===== src/rtl/fpu_op_scheduler.sv =====
// fpu_op_scheduler: operand sequencer and result capture in front of the fpu adder.
// Operand pairs are queued in a small FIFO. One pair at a time is presented to the fpu and
// held for SETTLE_CYCLES edges. The fpu output is then captured into a result register that
// is offered downstream on a valid/ready interface.
// Ports:
//   clock100KHz, reset       clock (rising edge) and asynchronous active-high reset
//   in_valid/in_ready        operand-pair handshake; in_a/in_b are the operands
//   fpu_op_a/fpu_op_b        registered operands driving the fpu
//   fpu_data/fpu_status      fpu result, sampled at the end of the settle window
//   res_valid/res_ready      result handshake; res_data/res_status hold the captured result
//   fifo_level               entries currently queued
//   busy                     an operation is in flight or pairs are queued
module fpu_op_scheduler #(
  parameter int unsigned FIFO_DEPTH    = 4,
  parameter int unsigned SETTLE_CYCLES = 100
) (
  input  logic                          clock100KHz,
  input  logic                          reset,
  input  logic                          in_valid,
  output logic                          in_ready,
  input  logic [31:0]                   in_a,
  input  logic [31:0]                   in_b,
  output logic [31:0]                   fpu_op_a,
  output logic [31:0]                   fpu_op_b,
  input  logic [31:0]                   fpu_data,
  input  logic [3:0]                    fpu_status,
  output logic                          res_valid,
  input  logic                          res_ready,
  output logic [31:0]                   res_data,
  output logic [3:0]                    res_status,
  output logic [$clog2(FIFO_DEPTH):0]   fifo_level,
  output logic                          busy
);

  localparam int unsigned PtrW = $clog2(FIFO_DEPTH);
  localparam int unsigned CntW = $clog2(SETTLE_CYCLES) + 1;

  typedef enum logic [1:0] {StIdle, StWait, StHold} state_e;

  state_e              state_q, state_d;
  logic [CntW-1:0]     cnt_q, cnt_d;
  logic [PtrW-1:0]     wr_ptr_q, rd_ptr_q;
  logic [PtrW:0]       level_q;
  logic [31:0]         op_a_q, op_b_q;
  logic                res_valid_q;
  logic [31:0]         res_data_q;
  logic [3:0]          res_status_q;
  logic [63:0]         mem_q [FIFO_DEPTH];

  logic fifo_empty, fifo_full, push, load, capture, res_clear;
  logic [63:0] head;

  assign fifo_empty = (level_q == '0);
  assign fifo_full  = (level_q == (PtrW + 1)'(FIFO_DEPTH));
  // Acceptance ignores a same-edge pop, so a full FIFO never takes a push.
  assign push       = in_valid && !fifo_full;
  assign head       = mem_q[rd_ptr_q];

  always_comb begin
    state_d   = state_q;
    cnt_d     = cnt_q;
    load      = 1'b0;
    capture   = 1'b0;
    res_clear = 1'b0;
    unique case (state_q)
      StIdle: begin
        if (!fifo_empty) begin
          load    = 1'b1;
          state_d = StWait;
        end
      end
      StWait: begin
        if (cnt_q != '0) begin
          cnt_d = cnt_q - 1'b1;
        end else begin
          capture = 1'b1;
          state_d = StHold;
        end
      end
      StHold: begin
        if (res_ready) begin
          res_clear = 1'b1;
          if (!fifo_empty) begin
            load    = 1'b1;
            state_d = StWait;
          end else begin
            state_d = StIdle;
          end
        end
      end
      default: state_d = StIdle;
    endcase
    if (load) begin
      cnt_d = CntW'(SETTLE_CYCLES - 1);
    end
  end

  always_ff @(posedge clock100KHz or posedge reset) begin
    if (reset) begin
      state_q      <= StIdle;
      cnt_q        <= '0;
      wr_ptr_q     <= '0;
      rd_ptr_q     <= '0;
      level_q      <= '0;
      op_a_q       <= '0;
      op_b_q       <= '0;
      res_valid_q  <= 1'b0;
      res_data_q   <= '0;
      res_status_q <= '0;
    end else begin
      state_q <= state_d;
      cnt_q   <= cnt_d;
      if (push) begin
        wr_ptr_q <= wr_ptr_q + 1'b1;
      end
      if (load) begin
        rd_ptr_q <= rd_ptr_q + 1'b1;
        op_a_q   <= head[63:32];
        op_b_q   <= head[31:0];
      end
      if (push && !load) begin
        level_q <= level_q + 1'b1;
      end else if (!push && load) begin
        level_q <= level_q - 1'b1;
      end
      if (capture) begin
        res_valid_q  <= 1'b1;
        res_data_q   <= fpu_data;
        res_status_q <= fpu_status;
      end else if (res_clear) begin
        res_valid_q <= 1'b0;
      end
    end
  end

  // Storage needs no reset: entries are only read after being written.
  always_ff @(posedge clock100KHz) begin
    if (push) begin
      mem_q[wr_ptr_q] <= {in_a, in_b};
    end
  end

  assign in_ready   = !fifo_full;
  assign fpu_op_a   = op_a_q;
  assign fpu_op_b   = op_b_q;
  assign res_valid  = res_valid_q;
  assign res_data   = res_data_q;
  assign res_status = res_status_q;
  assign fifo_level = level_q;
  assign busy       = (state_q != StIdle) || !fifo_empty;

endmodule


===== config.mk =====
export PLATFORM = asap7
export DESIGN_NAME = fpu_op_scheduler
export DESIGN_NICKNAME = d
export VERILOG_FILES = /design/src/rtl/fpu_op_scheduler.sv
export SDC_FILE = /design/constraint.sdc
export NUM_CORES = 1
export LEC_CHECK = 0
export BUFFER_PORTS_ARGS = -buffer_cell BUFx2_ASAP7_75t_R
export CAP_MARGIN = 20
export CELL_PAD_IN_SITES_DETAIL_PLACEMENT = 1
export CELL_PAD_IN_SITES_GLOBAL_PLACEMENT = 2
export CORE_UTILIZATION = 39
export CORNER = TC
export CTS_CLUSTER_DIAMETER = 10
export DETAILED_ROUTE_END_ITERATION = 10
export HOLD_SLACK_MARGIN = 3.0
export PLACE_DENSITY_LB_ADDON = 0.08
export SLEW_MARGIN = 25
export SYNTH_ARGS = -nofsm -noshare
export SYNTH_HDL_FRONTEND = slang
export SYNTH_SLANG_ARGS = --single-unit

===== constraint.sdc =====
# times in ps, capacitances in fF
create_clock -name clock100KHz -period 530 [get_ports clock100KHz]
set_clock_uncertainty 20 [all_clocks]
set_input_delay 79.5 -clock clock100KHz [delete_from_list [all_inputs] [get_ports clock100KHz]]
set_output_delay 79.5 -clock clock100KHz [all_outputs]
set_load 1 [all_outputs]

# Word-level counts from Yosys, hierarchy flattened
# Memory sizes are Yosys's and may differ from the RTL's. A register that Yosys moved wholly into a read port is not among the register bits.
# Index checks and enable logic that the tools add are counted.
# totals
mem_bits_ro,0
reg_bits,54
ram_bits,256
in_bits,104
output_inout_bits,106
n_memories,1
elab_cells,59
latch_bits,0
# op_classes
n_mux,21
eq_ne,6
n_shift,0
div,0
add_sub_neg,5
magnitude_cmp,0
mul,0
n_bitwise,0
reduce_logical,18
# memory_table
name,words,word_bits,read_ports,rd_ports_with_merged_regs,wr,line_no,source
mem_q,4,64,1,1,1,48,logic [63:0] mem_q [FIFO_DEPTH];
# ops
op,n
$mux W8,3
$mux W1,11
$reduce_bool A2 Y1,5
$reduce_bool A8 Y1,1
$sub A8 B1 Y8 const B,1
$mux W2,3
$mux W3,2
$ne A2 B2 Y1 const B,3
$pmux W2 S3,1
$add A2 B1 Y2 const B,2
$logic_not A1 Y1,4
$add A3 B1 Y3 const B,1
$eq A3 B3 Y1 const B,1
$logic_and A1 B1 Y1,3
$logic_not A3 Y1,1
$reduce_and A3 Y1,1
$sub A3 B1 Y3 const B,1
$eq A2 B1 Y1 const B,1
$eq A2 B2 Y1 const B,1
$logic_not A2 Y1,1
$pmux W1 S2,1
$reduce_and A2 Y1,1
$logic_or A1 B1 Y1,1

# Logic depth before layout (Yosys ltp)
# Gate-level depths: netlist (run 1).
# depth
ltp_word,7
depth_mapped,7
mapped_depth_nobuf,4

# Worst setup path before layout (run 1)
# No wires, ideal clock.
# synth_timing
path_kind,register -> register
startpoint,register cnt_q[4]
endpoint,"register res_data_q[0], in the netlist res_data[0]"
setup_slack_ps,247.7
required_ps,491.2
setup_ps,18.8
t_arrival_ps,243.5
stages_incl_launch_ff,7
cell_sequence,DFFASRHQNx1 > AND4x2 > AND4x1 > BUFx6f > BUFx6f > OR2x2 > OA21x2
# synth_between
elab_chain_cells,3
# synth_rtl
element,line_no,source
"start, declared",41,"logic [CntW-1:0] cnt_q, cnt_d;"
"start signal, assigned",112,cnt_q <= cnt_d;
$reduce_bool A8 Y1,73,if (cnt_q != '0) begin
$mux W1,73,
$mux W1,65,unique case (state_q)
"end signal, assigned",128,res_data_q <= fpu_data;
"end, declared",46,logic [31:0] res_data_q;
# Every way passes these cells.
# A chain may end at the register's enable or synchronous reset.

# Final worst setup path (run 1)
# layout_timing
startpoint,register wr_ptr_q[0]
endpoint,memory mem_q[0][22]
# layout_lines
element,line_no,source
"start, declared",42,"logic [PtrW-1:0] wr_ptr_q, rd_ptr_q;"
"start signal, assigned",114,wr_ptr_q <= wr_ptr_q + 1'b1;
"end, declared",48,
# Straight into the memory's write port.

==> results by group, run 1 <==
Yosys
  – Synth Warn #: 1
  – Largest family of logic cells by synthesized area: compound AO/OA/AOI/OAI gates
  – Simple-gate share of the synthesized area: 0.165
  – Adder-cell area share of the yosys netlist: 0
  – Number of synthesized register bits: 374
  – XOR/XNOR share of the synthesized area: 0.00395
  – Netlist area before placement: 244 sq um
  – Mapped Avg Cell Area: 0.131 sq um
  – Compound-Gate Fraction of Synth Area: 0.238
  – Netlist cell types: 28
  – Sequential area share after synthesis: 0.489
  – Syn Inst Count: 1859

Power and ir drop
  – PD cells: 15300 mW/mm^2
  – Peak supply drop: 4690 uV
  – P_leak: 223 nW

Global routing
  – First-pass GRT wire length: 8840 um
  – GRT Util Overall: 0.0935
  – Largest net degree at the start of global routing: 143
  – Number of global-route vias before repair: 16700
  – Gr ovfl total: 0

Finish
  – Share of cells above drive strength 1: 0.332
  – ANT cells: 0
  – Fin nets: 2393
  – Post-route insts no fill: 2492
  – Most frequent cells in the layout: BUFx2 (396), INVx1 (307), AO21x1 (265)
  – Layout area overhead: 17.9%
  – Commonest non-fill, non-tap cell in the layout: BUFx2

Timing
  – Final Max Tran Viols: 0
  – Min Tclk post-route: 398 ps
  – Count of final setup violators: 0
  – Max_slew headroom: 0.270
  – Unrepaired setup endpoints after global routing: false
  – Max Fclk: 2.51 GHz
  – Final Hold Viols: 0
  – Worst-margin pin slew: 234 ps
  – Total negative slack: 0 ps
  – Hold Slack: 7.42 ps
  – Fin crit share: 0.751

Die
  – Initial Util: 0.394
  – Total core area: 620 sq um
  – Core Rows: 92
  – Die extent in y: 27.0 um
  – I/O Pins: 210
  – Die W: 27.0 um
  – Die area: 729 sq um

Setup path
  – Slowest cell on crit path: DFFASRHQNx1
  – Crit-path leading delay family: buffers and inverters
  – CP endpoint kind: flop
  – CP startpoint: wr_ptr_q[0]
  – Largest stage delay on the critical path: 72 ps
  – WP buf/inv: 2
  – CP Cell Sequence: BUFx3 > AND2x2 > OA211x2 > BUFx6f > NOR2x1 > AO21x1
  – Worst r2r src: wr_ptr_q[0]
  – Category of the most critical setup path: reg -> reg
  – Critical path required time: 588 ps
  – Critical Path Fanout Max: 66
  – Setup crit start kind: flop
  – Critical path arrival: 456 ps

Clock tree
  – Clock-pin slew on the worst setup and hold paths: 16 ps
  – Clock Latency Late Sink: 97 ps
  – CTS tree: built
  – CTS Buf Count: 25
  – CTS sink cnt: 374
  – Clock Path Buffers: 3
  – Number of hold buffers added after CTS: 172
  – H-Tree Depth: 1
  – CTS resizes: 0
  – Post-CTS setup buffer count: 0
  – CTS root buf: BUFx8

Drt
  – Antenna Nets Post-Route: 0
  – DR vias/cell: 6.88
  – Remaining DRCs: 0
  – Drt pass-1 iters: 4
  – Drt total wl: 5770 um
  – Initial DRC count: 404
  – Avg WL per Cell: 2.31 um
  – Vias: 17100

Placement
  – DP Wirelength: 3540 um
  – Final RePlAce weighted congestion: 0.535
  – Inst Count DP: 2259
  – Port Buffers: 209

Flow run
  – Max Cap Viol: 0

Outcome
  – Status: completed

Min path
  – Min-delay worst type: in -> reg
  – HP Start: in_b[7]
-- sequential cells by signal, indices dropped and copies added (netlist names) --
name,cells
state_q,2
res_valid,1
wr_ptr_q,2
res_data,32
fpu_op_b,32
mem_q,256
fifo_level,3
rd_ptr_q,2
fpu_op_a,32
res_status,4
cnt_q,8
-- per-stage QoR --
stage | util | instance area (sq um) | power [mW] | setup WS [ps]
2_1_floorplan | - | 249 | 3.39 | 114
3_3_place_gp | 0.421 | 261 | 3.64 | 147
3_5_place_dp | 0.422 | 261 | 3.67 | 148
4_1_cts | 0.461 | 285 | 4.41 | 141
5_1_grt | 0.464 | 288 | 4.57 | 121
6_report | 0.464 | 288 | 4.40 | 132
-- final timing paths --
kind                       slack [ps]           end  cells past startpoint
hold reg to reg                    39     res_valid                      1
max in group asynchronous         335      cnt_q[6]                      6
setup reg to reg                  132  mem_q[0][22]                      6
hold / removal                      7   mem_q[0][7]                      3
min in group asynchronous          10  res_data[12]                      4
setup / recovery                  132  mem_q[0][22]                      6
-- final cells by class --
type                       count  area (sq um)
tap                          184          5.37
multi-input combinational   1036          99.3
clock inverter                11          2.04
sequential                   374           119
tie                          118          5.16
clock buffer                  35          9.42
fill                        4062           332
timing repair buffer         424          33.3
inverter                     310          13.6
-- cell usage after synthesis --
cell         instances  area [sq um]
OR2x4                7         0.816
OA21x2             106          10.8
AOI21x1             67          7.81
BUFx2               73          5.32
AND2x2               6         0.525
TIEHIx1              1        0.0437
AND5x1               1         0.117
OR3x1               69          6.04
AND4x2               2         0.233
NAND2x2              3         0.437
BUFx3               55          4.81
NAND2x1            130          11.4
AND3x1              67          5.86
DFFASRHQNx1        118          44.7
BUFx6f              10          1.46
NOR2x1             133          11.6
OR4x1                1         0.102
INVx2                1        0.0583
AO21x1             265          23.2
AND4x1               4         0.408
DFFHQNx1           256          74.6
XNOR2x2              6         0.962
OAI21x1              3         0.350
AOI211x1             2         0.350
NAND3x1              1         0.160
INVx1              309          13.5
OR2x2               30          2.62
OA211x2            133          15.5
-- metal layers --
layer | vias to the layer above | GRT usage | routed length (um)
M2 | 9643 | 0.219 | 2420
M1 | 6752 | - | -
M6 | 0 | 0 | 0
M5 | 0 | 0.0186 | 174
M7 | - | 0 | 0
M3 | 570 | 0.200 | 2880
M4 | 178 | 0.0160 | 292
-- cell families (layout without fill, tap and decap cells) --
| group | after synthesis | after routing |
|---|---|---|
| AOI/OAI and AO/OA | 576 | 576 |
| other | 1 | 118 |
| DFF | 374 | 374 |
| xor gates and xnor gates | 6 | 6 |
| buffers and inverters | 448 | 780 |
| and+or+nand+nor | 454 | 454 |
-- power by group --
part / switching [mW] / total, mW / internal [mW]
sequential: 0.262 / 1.80 / 1.54
combinational: 0.901 / 1.87 / 0.974
clock: 0.330 / 0.717 / 0.387
total: 1.49 / 4.40 / 2.90
-- worst reg2reg max path: stages, from the launching register on --
cell         delay [ps]
DFFASRHQNx1          72
BUFx3                70
AND2x2               49
OA211x2              40
BUFx6f               40
NOR2x1               68
AO21x1               21
(Power assumes the default switching activity.)
==> inputs of run 2 (changes only) <==
Settings changed: CORE_UTILIZATION 39 to 35.
Clock period 530 ps to 330 ps, I/O delays scaled along.
==> run 2 against run 1 <==
Net effect:
- sequential power is 61% higher
- global-route usage is 0.10 points lower
- fmax is 23% higher
- non-clock buffer count is 272 higher
- count of clock-buffer cells in the layout is 1 higher
- cell count is 14% higher
- flip-flop and latch count stayed put
- critical path depth stayed put
- combinational power is 80% higher
- setup slack worse by 120 ps
- critical path type unchanged
- clock power is 76% higher
==> results by group, run 2 (same netlist as run 1, synthesis figures left out) <==
Outcome
  – Status: completed

Drt
  – DR vias/cell: 6.56 (-4.7%)
  – Initial DRC count: 322 (-20%)
  – Vias: 18600 (+8.3%)
  – DR WL M4: 281 um (-3.8%)
  – Antenna Nets Post-Route: 0 (unchanged)
  – Remaining DRCs: 0 (unchanged)
  – Drt pass-1 iters: 4 (unchanged)
  – M3 routed WL: 3200 um (+11%)
  – Drt total wl: 6320 um (+9.6%)
  – Avg WL per Cell: 2.23 um (-3.5%)
  – M2 Wirelength: 2640 um (+9.2%)

Die
  – Total core area: 690 sq um (+11%)
  – Die extent in y: 28.4 um (+5.1%)
  – Initial Util: 0.353 (-0.0402)
  – I/O Pins: 210 (unchanged)
  – Die W: 28.4 um (+5.1%)
  – Core Rows: 97 (+5.4%)
  – Die area: 806 sq um (+11%)

Timing
  – Final Hold Viols: 0 (unchanged)
  – Min Tclk post-route: 323 ps (-75.3 ps)
  – Fin crit share: 0.978 (+0.227)
  – Max_slew headroom: 0.411 (+0.141)
  – Total negative slack: 0 ps (unchanged)
  – Unrepaired setup endpoints after global routing: true
  – Worst-margin pin slew: 189 ps (-45.0 ps)
  – Max Fclk: 3.10 GHz (+23%)
  – Count of final setup violators: 0 (unchanged)
  – Final Max Tran Viols: 0 (unchanged)
  – Hold Slack: 7.44 ps (+0.0243 ps)

Power and ir drop
  – Power share of the sequential group: 0.386 (-0.024)
  – P_int: 4.96 mW (+71%)
  – NetSw: 2.55 mW (+71%)
  – Peak supply drop: 8630 uV (+84%)
  – Clock Power Share: 0.167 (+0.004)
  – Logic pwr share: 0.447 (+0.020)
  – P_leak: 252 nW (+13%)
  – Switching share of power: 0.339 (-0.000396)
  – PD cells: 23900 mW/mm^2 (+57%)

Min path
  – Min-delay worst type: in -> reg

Finish
  – Fin nets: 2669 (+12%)
  – Core Util, Final: 0.455 (-0.00930)
  – Share of cells above drive strength 1: 0.404 (+0.0724)
  – ANT cells: 0 (unchanged)
  – Commonest non-fill, non-tap cell in the layout: BUFx2
  – Most frequent cells in the layout: BUFx2 (636), INVx1 (306), AO21x1 (265)
  – Max FFs per register: 256 (unchanged)
  – Layout area overhead: 28.7%
  – Fill count: 4609 (+13%)
  – Area occupied by multi-input gates: 99.3 sq um (unchanged)
  – Post-route insts no fill: 2830 (+14%)
  – Area occupied by registers: 119 sq um (unchanged)
  – Post-route cell area: 314 sq um (+9.1%)
  – Largest register by flop count: mem_q

Global routing
  – Largest net degree at the start of global routing: 153 (+7.0%)
  – First-pass GRT wire length: 9650 um (+9.2%)
  – Gr ovfl total: 0 (unchanged)
  – GRT Util Overall: 0.0924 (-0.00103)
  – Number of global-route vias before repair: 18300 (+9.8%)

Clock tree
  – Clock Latency Late Sink: 100 ps (+3 ps)
  – CTS tree: built
  – CTS sink cnt: 374 (unchanged)
  – H-Tree Depth: 1 (unchanged)
  – CTS Buf Count: 29 (+16%)
  – CTS root buf: BUFx8
  – Clock Path Buffers: 3 (unchanged)
  – Clock-pin slew on the worst setup and hold paths: 17 ps (about the same)

Placement
  – Final RePlAce weighted congestion: 0.541 (+1.1%)
  – Post-DP Area: 266 sq um (+1.8%)
  – DP Wirelength: 3730 um (+5.4%)
  – Port Buffers: 209 (unchanged)
  – Inst Count DP: 2336 (+3.4%)

Setup path
  – R2R cell count: 6 (unchanged)
  – Setup crit start kind: flop
  – Critical Path Fanout Max: 66 (unchanged)
  – Category of the most critical setup path: reg -> reg
  – Endpoint of the worst register-to-register path: mem_q[0][29]
  – CP endpoint kind: flop
  – Critical path arrival: 384 ps (-73 ps)
  – Register-to-register setup slack: 7 ps (-125 ps)
  – Worst r2r src: wr_ptr_q[1]
  – Worst setup path endpoint: mem_q[0][29]
  – Critical path required time: 391 ps (-197 ps)
  – CP startpoint: wr_ptr_q[1]

Flow run
  – Max Cap Viol: 0 (unchanged)
[run 2: cell count changes in the layout (fill, tap and decap cells not counted), moves of 2 or more]
cell          previous run  this run
BUFx3                   16        32
BUFx16f                 23        30
CKINVDCx8                0         2
BUFx2                  396       636
BUFx6f                   9        21
CKINVDCx5p33             4         6
[run 2: final cells by class]
type                    instances  share of cell area
clock inverters                17              0.0120
inverters                     310              0.0435
well taps                     243              0.0226
flip-flops and latches        374               0.380
clock buffers                  36              0.0318
multi-input cells            1036               0.316
tie cells                     118              0.0164
repair buffers                696               0.177
[run 2: critical path, cell delays in order, from the launching register on]
cell	delay, ps
DFFASRHQNx1	87
AND2x2	34
OA211x2	45
BUFx12f	34
NOR2x1	20
AO21x1	19
BUFx2	18
[run 2: per-layer routing]
layer | part of all wire | vias up | GRT usage
M4 | 0.044 | 201 | 0.0142
M7 | 0 | - | 0
M5 | 0.031 | 0 | 0.0166
M2 | 0.42 | 10500 | 0.212
M3 | 0.51 | 558 | 0.204
M6 | 0 | 0 | 0
M1 | - | 7307 | -
[run 2: worst min path at each step]
stage	from	to	slack (ps)	depth (start not counted)
4_1_cts	in_a[24]	mem_q[0][56]	3	5
3_5_place_dp	res_valid	res_valid	38	1
5_1_grt	in_b[7]	mem_q[2][7]	3	5
3_3_place_gp	res_valid	res_valid	37	1
2_1_floorplan	res_valid	res_valid	35	1
6_report	in_b[25]	mem_q[0][25]	7	5
[run 2: what timing repair did]
item | 4_1_cts | 5_1_grt
setup buffers | 6 | 3
cloned | 0 | 4
pin swaps | 2 | 1
endpoints found under the hold margin | 377 | 5
setup endpoints to repair | 2 | 40
hold buffers | 424 | 3
resized for setup | 1 | 5
[run 2: power groups by stage]
stage / Clock, mW / Combinational, mW / Sequential, mW
after floorplan: 0 / 2.55 / 2.90
after global placement: 0 / 2.97 / 2.94
after detailed placement: 0 / 3.00 / 2.95
after CTS: 1.28 / 3.29 / 2.90
after global routing: 1.32 / 3.55 / 2.93
final: 1.26 / 3.36 / 2.90
[run 2: per-stage QoR]
| stage | setup slack [ps] | power [mW] |
|---|---|---|
| floorplan | 47.7 | 5.45 |
| global placement | 26.7 | 5.91 |
| detailed placement | 22.5 | 5.95 |
| CTS | -0.0732 | 7.47 |
| global route | -1.24 | 7.81 |
| finish | 7.12 | 7.51 |
